**src/rtl/load_store_unit.sv**
```systemverilog
// Memory-stage load/store unit: one req/gnt/rvalid data-bus transaction per access,
// with load formatting and a response watchdog.
`timescale 1ns/1ps
module load_store_unit #(
  parameter int TIMEOUT_CYCLES = 255
) (
  input  logic        clk,
  input  logic        rst,
  input  logic [31:0] ALUResultM,
  input  logic [31:0] WriteDataM,
  input  logic [2:0]  funct3M,
  input  logic        MemReadM,
  input  logic        MemWriteM,
  input  logic        StallExt,
  output logic        dmem_req,
  output logic        dmem_we,
  output logic [31:0] dmem_addr,
  output logic [3:0]  dmem_be,
  output logic [31:0] dmem_wdata,
  input  logic        dmem_gnt,
  input  logic        dmem_rvalid,
  input  logic [31:0] dmem_rdata,
  output logic [31:0] rdata,
  output logic        StallM,
  output logic        lsu_exc
);
  typedef enum logic [1:0] {S_IDLE, S_REQ, S_RESP, S_DONE} state_t;
  localparam logic [7:0] TMO = 8'(TIMEOUT_CYCLES);

  state_t      r_state, w_next;
  logic [7:0]  r_timer;
  logic [1:0]  r_off;
  logic [2:0]  r_f3;
  logic        w_access, w_bad, w_go, w_tmo;
  logic [3:0]  w_be;
  logic [31:0] w_wdata, w_shift, w_ldata;

  assign w_access = MemReadM | MemWriteM;

  always_comb begin
    w_bad = 1'b0;
    if (MemReadM && MemWriteM)                                       w_bad = 1'b1;
    if (funct3M == 3'b011 || funct3M == 3'b110 || funct3M == 3'b111) w_bad = 1'b1;
    if (MemWriteM && funct3M[2])                                     w_bad = 1'b1;
    if (funct3M[1:0] == 2'b01 && ALUResultM[0])                      w_bad = 1'b1;
    if (funct3M[1:0] == 2'b10 && ALUResultM[1:0] != 2'b00)           w_bad = 1'b1;
  end

  assign w_go  = (r_state == S_IDLE) && w_access && !w_bad;
  assign w_tmo = (r_state == S_RESP) && !dmem_rvalid && (TIMEOUT_CYCLES != 0) && (r_timer == TMO);

  // Lane placement of store bytes; loads reuse the same enables.
  always_comb begin
    case (funct3M[1:0])
      2'b00:   begin w_be = 4'b0001 << ALUResultM[1:0]; w_wdata = {4{WriteDataM[7:0]}};  end
      2'b01:   begin w_be = 4'b0011 << ALUResultM[1:0]; w_wdata = {2{WriteDataM[15:0]}}; end
      default: begin w_be = 4'b1111;                    w_wdata = WriteDataM;            end
    endcase
  end

  assign w_shift = dmem_rdata >> {r_off, 3'b000};
  always_comb begin
    case (r_f3)
      3'b000:  w_ldata = {{24{w_shift[7]}},  w_shift[7:0]};
      3'b001:  w_ldata = {{16{w_shift[15]}}, w_shift[15:0]};
      3'b100:  w_ldata = {24'h0, w_shift[7:0]};
      3'b101:  w_ldata = {16'h0, w_shift[15:0]};
      default: w_ldata = w_shift;
    endcase
  end

  always_ff @(posedge clk) begin
    if (rst) r_state <= S_IDLE;
    else     r_state <= w_next;
  end

  always_comb begin
    w_next = r_state;
    case (r_state)
      S_IDLE: if (w_go)                  w_next = S_REQ;
      S_REQ:  if (dmem_gnt)              w_next = S_RESP;
      S_RESP: if (dmem_rvalid || w_tmo)  w_next = S_DONE;
      S_DONE: if (!StallExt)             w_next = S_IDLE;
      default:                           w_next = S_IDLE;
    endcase
  end

  always_comb begin
    StallM  = w_access && !w_bad && (r_state != S_DONE);
    lsu_exc = ((r_state == S_IDLE) && w_access && w_bad) || w_tmo;
  end

  // Bus outputs are latched at issue so later EX/MEM changes cannot disturb them.
  always_ff @(posedge clk) begin
    if (rst) begin
      dmem_req   <= 1'b0;
      dmem_we    <= 1'b0;
      dmem_addr  <= '0;
      dmem_be    <= '0;
      dmem_wdata <= '0;
      rdata      <= '0;
      r_timer    <= '0;
      r_off      <= '0;
      r_f3       <= '0;
    end else begin
      case (r_state)
        S_IDLE: if (w_go) begin
          dmem_req   <= 1'b1;
          dmem_we    <= MemWriteM;
          dmem_addr  <= {ALUResultM[31:2], 2'b00};
          dmem_be    <= w_be;
          dmem_wdata <= w_wdata;
          r_off      <= ALUResultM[1:0];
          r_f3       <= funct3M;
        end
        S_REQ: if (dmem_gnt) begin
          dmem_req <= 1'b0;
          r_timer  <= '0;
        end
        S_RESP: begin
          if (dmem_rvalid) begin
            if (!dmem_we) rdata <= w_ldata;
          end else if (!w_tmo) begin
            r_timer <= r_timer + 8'd1;
          end
        end
        default: ;
      endcase
    end
  end
endmodule
```
**config.mk**
```make
export PLATFORM = ihp-sg13g2
export DESIGN_NAME = load_store_unit
export DESIGN_NICKNAME = d
export VERILOG_FILES = /design/src/rtl/load_store_unit.sv
export SDC_FILE = /design/constraint.sdc
export NUM_CORES = 1
export LEC_CHECK = 0
export BUFFER_PORTS_ARGS = -buffer_cell sg13g2_buf_1
export CORE_MARGIN = 20
export CORE_UTILIZATION = 37
export DETAILED_ROUTE_END_ITERATION = 12
export GPL_ROUTABILITY_DRIVEN = 1
export PLACE_DENSITY = 0.61
export SLEW_MARGIN = 20
export SYNTH_ARGS = -nofsm -noshare
export SYNTH_HDL_FRONTEND = slang
export SYNTH_SLANG_ARGS = --single-unit
```
**constraint.sdc**
```tcl
create_clock -name clk -period 1.6 [get_ports clk]
set_input_delay 0.24 -clock clk [delete_from_list [all_inputs] [get_ports clk]]
set_output_delay 0.24 -clock clk [all_outputs]
set_load 0.05 [all_outputs]
```
==> metrics.md, run 1 <==
| Metric | Value |
|---|---|
| Worst R2R End | dmem_addr[23] |
| Gate power share | 10.4% |
| Mean Syn Cell Area | 15.6 µm² |
| Crit path max fanout | 4 |
| Net count, final | 1216 |
| Remaining routing DRC violations | 0 |
| DR iter-0 viols | 215 |
| CP arrival | 1.30 ns |
| DRT antenna net count | 0 |
| DP HPWL | 22500 µm |
| Vias in the first global route | 6095 |
| Setup violators final | 0 |
| Rows | 45 |
| Hold Path Origin | ALUResultM[25] |
| Design Power | 9290 µW |
| Failing checks | max-fanout violations |
| Worst hold path class | in -> reg |
| Mapped cell area | 0.0111 mm² |
| # port buffers | 207 |
| Die ar. | 0.0454 mm² |
| Synthesized flop and latch total | 115 |
| Setup slack after layout | 0.0620 ns |
| Internal power | 7370 µW |
| Clk slew on worst S/H paths | 0.02 ns |
| Post-route minimum period | 1.54 ns |
| First-pass GRT wire length | 42000 µm |
| RD Place Congestion | 0.584 |
| Slew @ Worst Pin | 0.369 ns |
| Antenna cells | 0 |
| Syn Inst Count | 712 |
| Drt via density | 5.10 |
| Cell Count, Final, Fillers Out | 1121 |
| CTS Buf Count | 49 |
| F_max | 650 MHz |
| Clock power frac | 44.8% |
| Worst EP required | 1.36 ns |
| Hold Fails Final Rpt | 0 |
| Die W | 213 µm |
| Kind of critical path | reg -> out |
| Aggregate global routing overflow | 0 |
| Fraction of layout cells with a size suffix above 1 | 8.65% |
| Post-DR wirelength/cell | 24.8 µm |
| Clock sink count | 115 |
| Power density over cell area | 613 mW/mm² |
| Worst Hold Depth | 3 |
| Max-fanout violation count | 1 |
| Die Span Y | 213 µm |
| Hold-fix buffers at CTS | 0 |
| CP Launch Type | flip-flop |
| Initial Util | 37.7% |
| Gr usage total | 8.23% |
| Max Slew Vio Count | 0 |
| Commonest non-fill, non-tap cell in the layout | buf_1 |
| Final core occ | 51.5% |
| YS warnings | 1 |
| Hold endpoint | dmem_addr[25] |
| Synth Flop Type | dfrbpq_1 |
| Place WS | 0.0530 ns |
| Tap cells | 0 |
| Most frequent cells in the layout | buf_1 (279), nand2_1 (151), tiehi (115) |
| Cells on worst reg2reg path | 8 |
| Drt first pass iters | 4 |
| Slew headroom | 85.3% |
| Largest net degree at the start of global routing | 17 |
| Period utilization | 96.1% |
| Library cells used by synthesis | 33 |
| Wirelength, routed | 27800 µm |
| Register area share after synthesis | 50.8% |
| Clk_skew | 0.00461 ns |
| Unrepaired setup endpoints after global routing | true |
| CTS H-tree lvls | 5 |
| Crit end category | output pin |
| R2R Setup Slk | 0.23 ns |
| Final instance area | 0.0152 mm² |
| Worst VDD drop | 8.52 mV |
| Static leakage | 0.958 µW |
| Initial antenna violation count | 0 |
| Max-cap violation count | 0 |
| Dpl cell area | 0.0135 mm² |
| Via count | 5719 |
| Longest Clk Path Bufs | 3 |
| Sw frac | 20.6% |
| Psw | 1910 µW |
| Status | finished, violations left |
| Core area | 0.0294 mm² |
| # IOs | 210 |
| Sequential share of power | 44.7% |
| Clk root buf | buf_8 |
| Area Growth Syn to Fin | 36.7% |
| Clock insertion delay at the later pin of the skew report | 0.36 ns |
| Dpl cells | 1048 |
| TritonCTS clock tree | built |
| Reg-to-Reg Start | r_state[0] |
[kinds of logic after synthesis]
group,after synthesis,share of synthesized area [%]
other cells,2,0.131
simple gates,309,22.7
flops,115,50.8
buf+inv,71,5.65
mux,25,4.09
compound gates,189,16.5
xor+xnor,1,0.131
[power by group through the flow]
stage | Clock, µW | Sequential, µW | Combinational [µW]
finish | 4160 | 4150 | 969
global route | 4390 | 4170 | 1060
CTS | 4220 | 4160 | 972
detailed placement | 0 | 4190 | 966
global placement | 0 | 4180 | 963
floorplan | 0 | 4390 | 465
[worst max path at each step]
stage	start	endpoint	depth (start not counted)	slack, ns
2_1_floorplan	r_timer[0]	lsu_exc	6	0.38
3_3_place_gp	MemWriteM	dmem_wdata[19]	8	0.21
3_5_place_dp	funct3M[2]	dmem_addr[23]	10	0.05
4_1_cts	r_timer[2]	lsu_exc	6	0.005
5_1_grt	r_timer[2]	lsu_exc	6	-0.04
6_report	r_timer[2]	lsu_exc	6	0.06
[worst max-delay path, stage by stage, from the launching register on]
cell and delay (ns):
dfrbpq_2 0.19, and3_1 0.14, and3_1 0.14, and2_2 0.12
nand4_1 0.11, o21ai_1 0.10, buf_8 0.13
[final cells by class]
cell class	instances	area (µm²)
Clock inverter	13	70.8
Multi-Input combinational cell	524	4810
Inverter	9	50.8
Fill cell	1783	14200
Sequential cell	115	5640
Tie cell	117	849
Clock buffer	49	1500
Timing Repair Buffer	294	2220
[state kept, by name, indices dropped and copies added (netlist names), 2 cells and up]
signal,count
dmem_wdata,32
dmem_addr,30
r_f3,3
dmem_be,4
r_off,2
r_timer,8
r_state,2
rdata,32
[through the flow]
step	TNS, ns	hold WS (ns)
global route	-0.0369	0.0130
floorplan	0	0.277
global placement	0	0.284
detailed placement	0	0.288
finish	0	0.0403
CTS	0	0.0185
[routing by layer]
| metal | track usage [%] | wire, µm | up-vias |
|---|---|---|---|
| Metal5 | 0 | 0 | - |
| Metal4 | 0 | 284 | 0 |
| Metal3 | 14.2 | 13400 | 54 |
| Metal2 | 19.2 | 14100 | 2494 |
| Metal1 | - | - | 3171 |
[cell usage after synthesis, drive strengths merged (6+ instances only)]
library cell	n	area share, %
nand4	6	0.59
nand2b	10	0.82
or2	11	0.90
nand2	152	10
a21oi	132	12
nor2b	24	2.1
buf	62	5.2
nor3	28	2.4
mux2	25	4.1
nor2	50	3.3
o21ai	56	4.6
dfrbpq	115	51
inv	9	0.46
nand3	19	1.6
[what timing repair did]
item / 4_1_cts / 5_1_grt
resized for setup: 2 / 2
endpoints found under the hold margin: 0 / 0
setup buffers: 3 / 8
pin swaps: 2 / 2
endpoints found under the setup margin: 1 / 1
(Power assumes the default switching activity.)
==> run 2, diff against run 1 <==
CELL_PAD_IN_SITES_DETAIL_PLACEMENT = 1   (was default)
CELL_PAD_IN_SITES_GLOBAL_PLACEMENT = 2   (was default)
CORE_MARGIN = default   (was 20)
CORE_UTILIZATION = 33   (was 37)
GPL_TIMING_DRIVEN = 0   (was default)
PLACE_DENSITY = 0.82   (was 0.61)
==> run 2 against run 1 <==
The run still ends with max-fanout violations unresolved. Setup slack better by 0.016 ns. Clock skew about the same. Register-to-register slack worse by 0.09 ns. Utilization down 5.1 points. Global-route usage up 0.98 points. Routed wire length up 18%. Largest power group unchanged.
==> metrics.md, run 2 (same netlist as run 1, synthesis figures left out) <==
| Metric | Value |
|---|---|
| Drt first pass iters | 4 |
| Slew headroom | 87.5% |
| Max Slew Vio Count | 0 |
| Worst VDD drop | 13.3 mV |
| # IOs | 210 |
| Net count, final | 1245 |
| Clock power frac | 44.8% |
| Max-cap violation count | 0 |
| Die Span Y | 218 µm |
| Clk_skew | 0.00473 ns |
| Unrepaired setup endpoints after global routing | true |
| RD Place Congestion | 0.577 |
| Remaining routing DRC violations | 0 |
| Antenna cells | 0 |
| Hold endpoint | dmem_addr[28] |
| Power density over cell area | 609 mW/mm² |
| Most frequent cells in the layout | buf_1 (283), nand2_1 (151), tiehi (115) |
| Crit end category | output pin |
| Slew @ Worst Pin | 0.313 ns |
| Largest net degree at the start of global routing | 17 |
| Cells on worst reg2reg path | 9 |
| Aggregate global routing overflow | 0 |
| Cell Count, Final, Fillers Out | 1150 |
| First-pass GRT wire length | 49000 µm |
| Wirelength, routed | 32800 µm |
| Gate power share | 11.2% |
| Initial Util | 33.4% |
| Initial antenna violation count | 0 |
| Gr usage total | 9.21% |
| Top Registers | dmem_wdata: 32 flops, rdata: 32 flops, dmem_addr: 30 flops |
| Hold-fix buffers at CTS | 0 |
| Vias in the first global route | 6780 |
| Min Hold Slack | 0.0403 ns |
| Longest Clk Path Bufs | 3 |
| Via count | 6033 |
| Setup violators final | 0 |
| Clock sink count | 115 |
| Rows | 48 |
| Commonest non-fill, non-tap cell in the layout | buf_1 |
| Sw frac | 21.2% |
| F_max | 657 MHz |
| Dpl cell area | 0.0137 mm² |
| Worst hold path class | in -> reg |
| Die W | 218 µm |
| Status | finished, violations left |
| R2R Setup Slk | 0.14 ns |
| DP HPWL | 26600 µm |
| CTS Buf Count | 49 |
| Crit path max fanout | 4 |
| CP Launch Type | flip-flop |
| Area Growth Syn to Fin | 39.2% |
| Failing checks | max-fanout violations |
| Static leakage | 1.08 µW |
| Die ar. | 0.0476 mm² |
| Clk root buf | buf_8 |
| Worst R2R End | dmem_addr[27] |
| Design Power | 9400 µW |
| Kind of critical path | reg -> out |
| CP arrival | 1.28 ns |
| Psw | 2000 µW |
| Fraction of layout cells with a size suffix above 1 | 10.7% |
| Worst EP required | 1.36 ns |
| Dpl cells | 1079 |
| CTS H-tree lvls | 5 |
| Max-fanout violation count | 1 |
| Core area | 0.0332 mm² |
| TritonCTS clock tree | built |
| Tap cells | 0 |
| Final instance area | 0.0154 mm² |
| Post-route minimum period | 1.52 ns |
| Internal power | 7400 µW |
| Sequential share of power | 44.1% |
| Drt via density | 5.25 |
| Worst Hold Depth | 3 |
| Period utilization | 95.1% |
| Clock insertion delay at the later pin of the skew report | 0.37 ns |
| Post-DR wirelength/cell | 28.5 µm |
| Reg-to-Reg Start | r_state[0] |
| DRT antenna net count | 0 |
| Clk slew on worst S/H paths | 0.02 ns |
| DR iter-0 viols | 190 |
| Hold Path Origin | ALUResultM[28] |
| Hold Fails Final Rpt | 0 |
| # port buffers | 205 |
run 2: worst max-delay path by stage:
stage             startpoint             to  slack [ns]  depth (start not counted)
6_report          r_timer[0]        lsu_exc        0.08                          6
5_1_grt           r_timer[1]        lsu_exc       -0.05                          6
4_1_cts           r_timer[0]        lsu_exc     -0.0001                          6
3_5_place_dp   ALUResultM[0]  dmem_wdata[7]       -0.15                         10
3_3_place_gp      r_timer[0]        lsu_exc        0.19                          7
2_1_floorplan     r_timer[0]        lsu_exc        0.38                          6
run 2: what timing repair did:
item                       4_1_cts  5_1_grt
pin swaps                        3        2
setup buffers                    3        7
setup endpoints to repair       15       62
gates resized for setup          7       10
run 2: area by class of cell:
class,count,area (µm²)
inverter,9,50.8
multi-input combinational,524,4820
sequential,115,5640
clock inverter,13,70.8
timing repair buffer,262,1930
tie,117,849
buffer,61,566
clock buffer,49,1500
fill,2437,17800
run 2: per-layer routing:
metal	routed length [µm]	share of wire [%]	GRT usage, %	up-vias
Metal5	0	0	0	-
Metal3	15600	48	15.7	55
Metal1	-	-	-	3236
Metal4	490	1.5	0.111	0
Metal2	16700	51	21.6	2742
run 2: critical path: stages (launching register included):
cell      delay, ns
dfrbpq_2       0.19
and3_1         0.13
and3_1         0.12
and2_2         0.12
nand4_1        0.13
o21ai_1        0.07
buf_4          0.16
run 2: through the flow:
stage	utilization [%]	setup TNS [ns]	setup slack, ns
floorplan	-	0	0.382
finish	46.5	0	0.0783
detailed placement	41.4	-5.91	-0.154
CTS	46.3	-0.000134	-0.000134
global placement	40.4	0	0.192
global route	46.5	-0.0463	-0.0463
run 2: power by group through the flow:
stage               logic, µW  clock network, µW  registers [µW]
global placement          993                  0            4170
finish                   1050               4210            4140
global route             1150               4410            4150
detailed placement       1040                  0            4170
CTS                      1050               4250            4140
floorplan                 465                  0            4390
==> run 3, diff against run 2 <==
CORE_UTILIZATION = 35   (was 33)
PLACE_DENSITY = 0.87   (was 0.82)
clock period = 1.76 ns   (was 1.6 ns; I/O delays follow)
==> run 3 against run 2 <==
First-iteration DRC count grew 11%. Largest cell class unchanged. Global-route usage rose by 0.33 points. Clock power down 9.5%. The run still ends with max-fanout violations unresolved. Critical path depth up 1. Critical endpoint unchanged. Routed wire length decreased by 1.1%. Setup slack better by 0.051 ns. Sequential power shrank 9.2%. Final cell count down 0.17%.
==> metrics.md, run 3 (same netlist as run 1, synthesis figures left out) <==
| Metric | Value |
|---|---|
| Status | finished, violations left |
| Failing checks | max-fanout violations |
| GR Layer Usage Metal4 | 0% |
| Largest stage delay, worst path | 0.18 ns |
| Clk slew on worst S/H paths | 0.02 ns |
| Aggregate global routing overflow | 0 |
| Wirelength, routed | 32500 µm |
| Power density over cell area | 554 mW/mm² |
| Top cell by count, worst path | and3_1 |
| Worst R2R End | rdata[6] |
| Net count, final | 1243 |
| Commonest non-fill, non-tap cell in the layout | buf_1 |
| Routed wl Metal4 | 547 µm |
| F_max | 613 MHz |
| DR iter-0 viols | 210 |
| Slew headroom | 82.3% |
| Crit end category | output pin |
| Dpl cell area | 0.0137 mm² |
| Worst setup endpoint | lsu_exc |
| Area Growth Syn to Fin | 39.0% |
| Clk_skew | 0.0112 ns |
| First-pass GRT wire length | 48100 µm |
| Crit path max fanout | 4 |
| Kind of critical path | reg -> out |
| Gr usage total | 9.55% |
| TritonCTS clock tree | built |
| Post-DR wirelength/cell | 28.3 µm |
| Setup violators final | 0 |
| Drt via density | 5.33 |
| DRT antenna net count | 0 |
| Dpl cells | 1079 |
| RD Place Congestion | 0.573 |
| CP arrival | 1.37 ns |
| WL Metal2 | 16500 µm |
| R2R Setup Slk | 0.14 ns |
| Longest Clk Path Bufs | 3 |
| CP max stage cell | dfrbpq_2 |
| Static leakage | 0.940 µW |
| Initial Util | 35.9% |
| Final instance area | 0.0154 mm² |
| Worst VDD drop | 9.45 mV |
| Remaining routing DRC violations | 0 |
| Die W | 213 µm |
| Worst EP required | 1.50 ns |
| GR Layer Usage Metal3 | 16.0% |
| Hold-fix buffers at CTS | 0 |
| Setup TNS | 0 ns |
| Max-fanout violation count | 1 |
| Worst hold path class | in -> reg |
| Tap cells | 0 |
| Metal3 Routed Length | 15400 µm |
| Fraction of layout cells with a size suffix above 1 | 9.84% |
| # IOs | 210 |
| Max Slew Vio Count | 0 |
| Crit path cell chain | buf_8 > and3_1 > and3_1 > and2_2 > nand4_1 > o21ai_1 > buf_4 |
| DP HPWL | 26300 µm |
| Metal2 usage | 22.8% |
| Top Registers | dmem_wdata: 32 flops, rdata: 32 flops, dmem_addr: 30 flops |
| Place WS | -0.0108 ns |
| Crit. Startpoint | r_timer[0] |
| Die Span Y | 213 µm |
| Min Hold Slack | 0.0606 ns |
| CTS Buf Count | 49 |
| Initial antenna violation count | 0 |
| CTS H-tree lvls | 5 |
| Via count | 6119 |
| Largest net degree at the start of global routing | 17 |
| Drt first pass iters | 4 |
| Clk root buf | buf_8 |
| Cell Count, Final, Fillers Out | 1148 |
| Clock insertion delay at the later pin of the skew report | 0.37 ns |
| Die ar. | 0.0454 mm² |
| Most frequent cells in the layout | buf_1 (289), nand2_1 (151), tiehi (115) |
| Post-route minimum period | 1.63 ns |
| GRT Max-Usage Layer | Metal2 |
| CP Launch Type | flip-flop |
| Rows | 46 |
| Core area | 0.0309 mm² |
| # port buffers | 205 |
| Reg-to-Reg Start | r_state[0] |
| Cells on worst reg2reg path | 9 |
| Period utilization | 92.7% |
| Setup slack after layout | 0.129 ns |
| Max-cap violation count | 0 |
| Hold Fails Final Rpt | 0 |
| Clock sink count | 115 |
| Antenna cells | 0 |
| Vias in the first global route | 6591 |
| Slew @ Worst Pin | 0.443 ns |
| Unrepaired setup endpoints after global routing | true |
[run 3: critical path, delay by kind of cell, from the launching register on]
| kind | cells | cell delay, ns |
|---|---|---|
| flops | 1 | 0.18 |
| buf+inv | 2 | 0.24 |
| compound gates | 1 | 0.09 |
| simple gates | 4 | 0.50 |
[run 3: repair_timing]
item	4_1_cts	5_1_grt
setup endpoints to repair	1	2
resized for setup	3	5
setup buffers	2	5
hold endpoints to repair	0	0
pin swaps	1	0
[run 3: area by class of cell]
| cell class | instances | area (µm²) |
|---|---|---|
| fill | 2224 | 15500 |
| sequential | 115 | 5640 |
| multi-input combinational | 524 | 4810 |
| timing repair buffer | 259 | 1890 |
| clock buffer | 49 | 1500 |
| tie | 117 | 849 |
| buffer | 62 | 590 |
| clock inverter | 13 | 70.8 |
| inverter | 9 | 50.8 |
[run 3: power breakdown]
| part | total, µW | switching [µW] | internal, µW |
|---|---|---|---|
| clock network | 3810 | 1100 | 2710 |
| registers | 3760 | 42.0 | 3720 |
| logic | 955 | 662 | 293 |
[run 3: layer usage]
layer	part of all wire, %	up-vias
Metal4	1.7	0
Metal1	-	3229
Metal5	0	-
Metal3	47	78
Metal2	51	2812
[run 3: stage by stage]
stage               util, %  power (µW)
global route           49.9        8810
finish                 49.9        8530
detailed placement     44.5        4740
CTS                    49.7        8570
floorplan                 -        4410
global placement       43.4        4690
[run 3: worst min-delay path by stage]
stage	cells past startpoint	startpoint	to
after detailed placement	2	rdata[3]	rdata[3]
after global routing	3	ALUResultM[18]	dmem_addr[18]
after CTS	3	ALUResultM[17]	dmem_addr[17]
final	3	ALUResultM[22]	dmem_addr[22]
after global placement	2	rdata[7]	rdata[7]
after floorplan	2	r_timer[7]	r_timer[7]
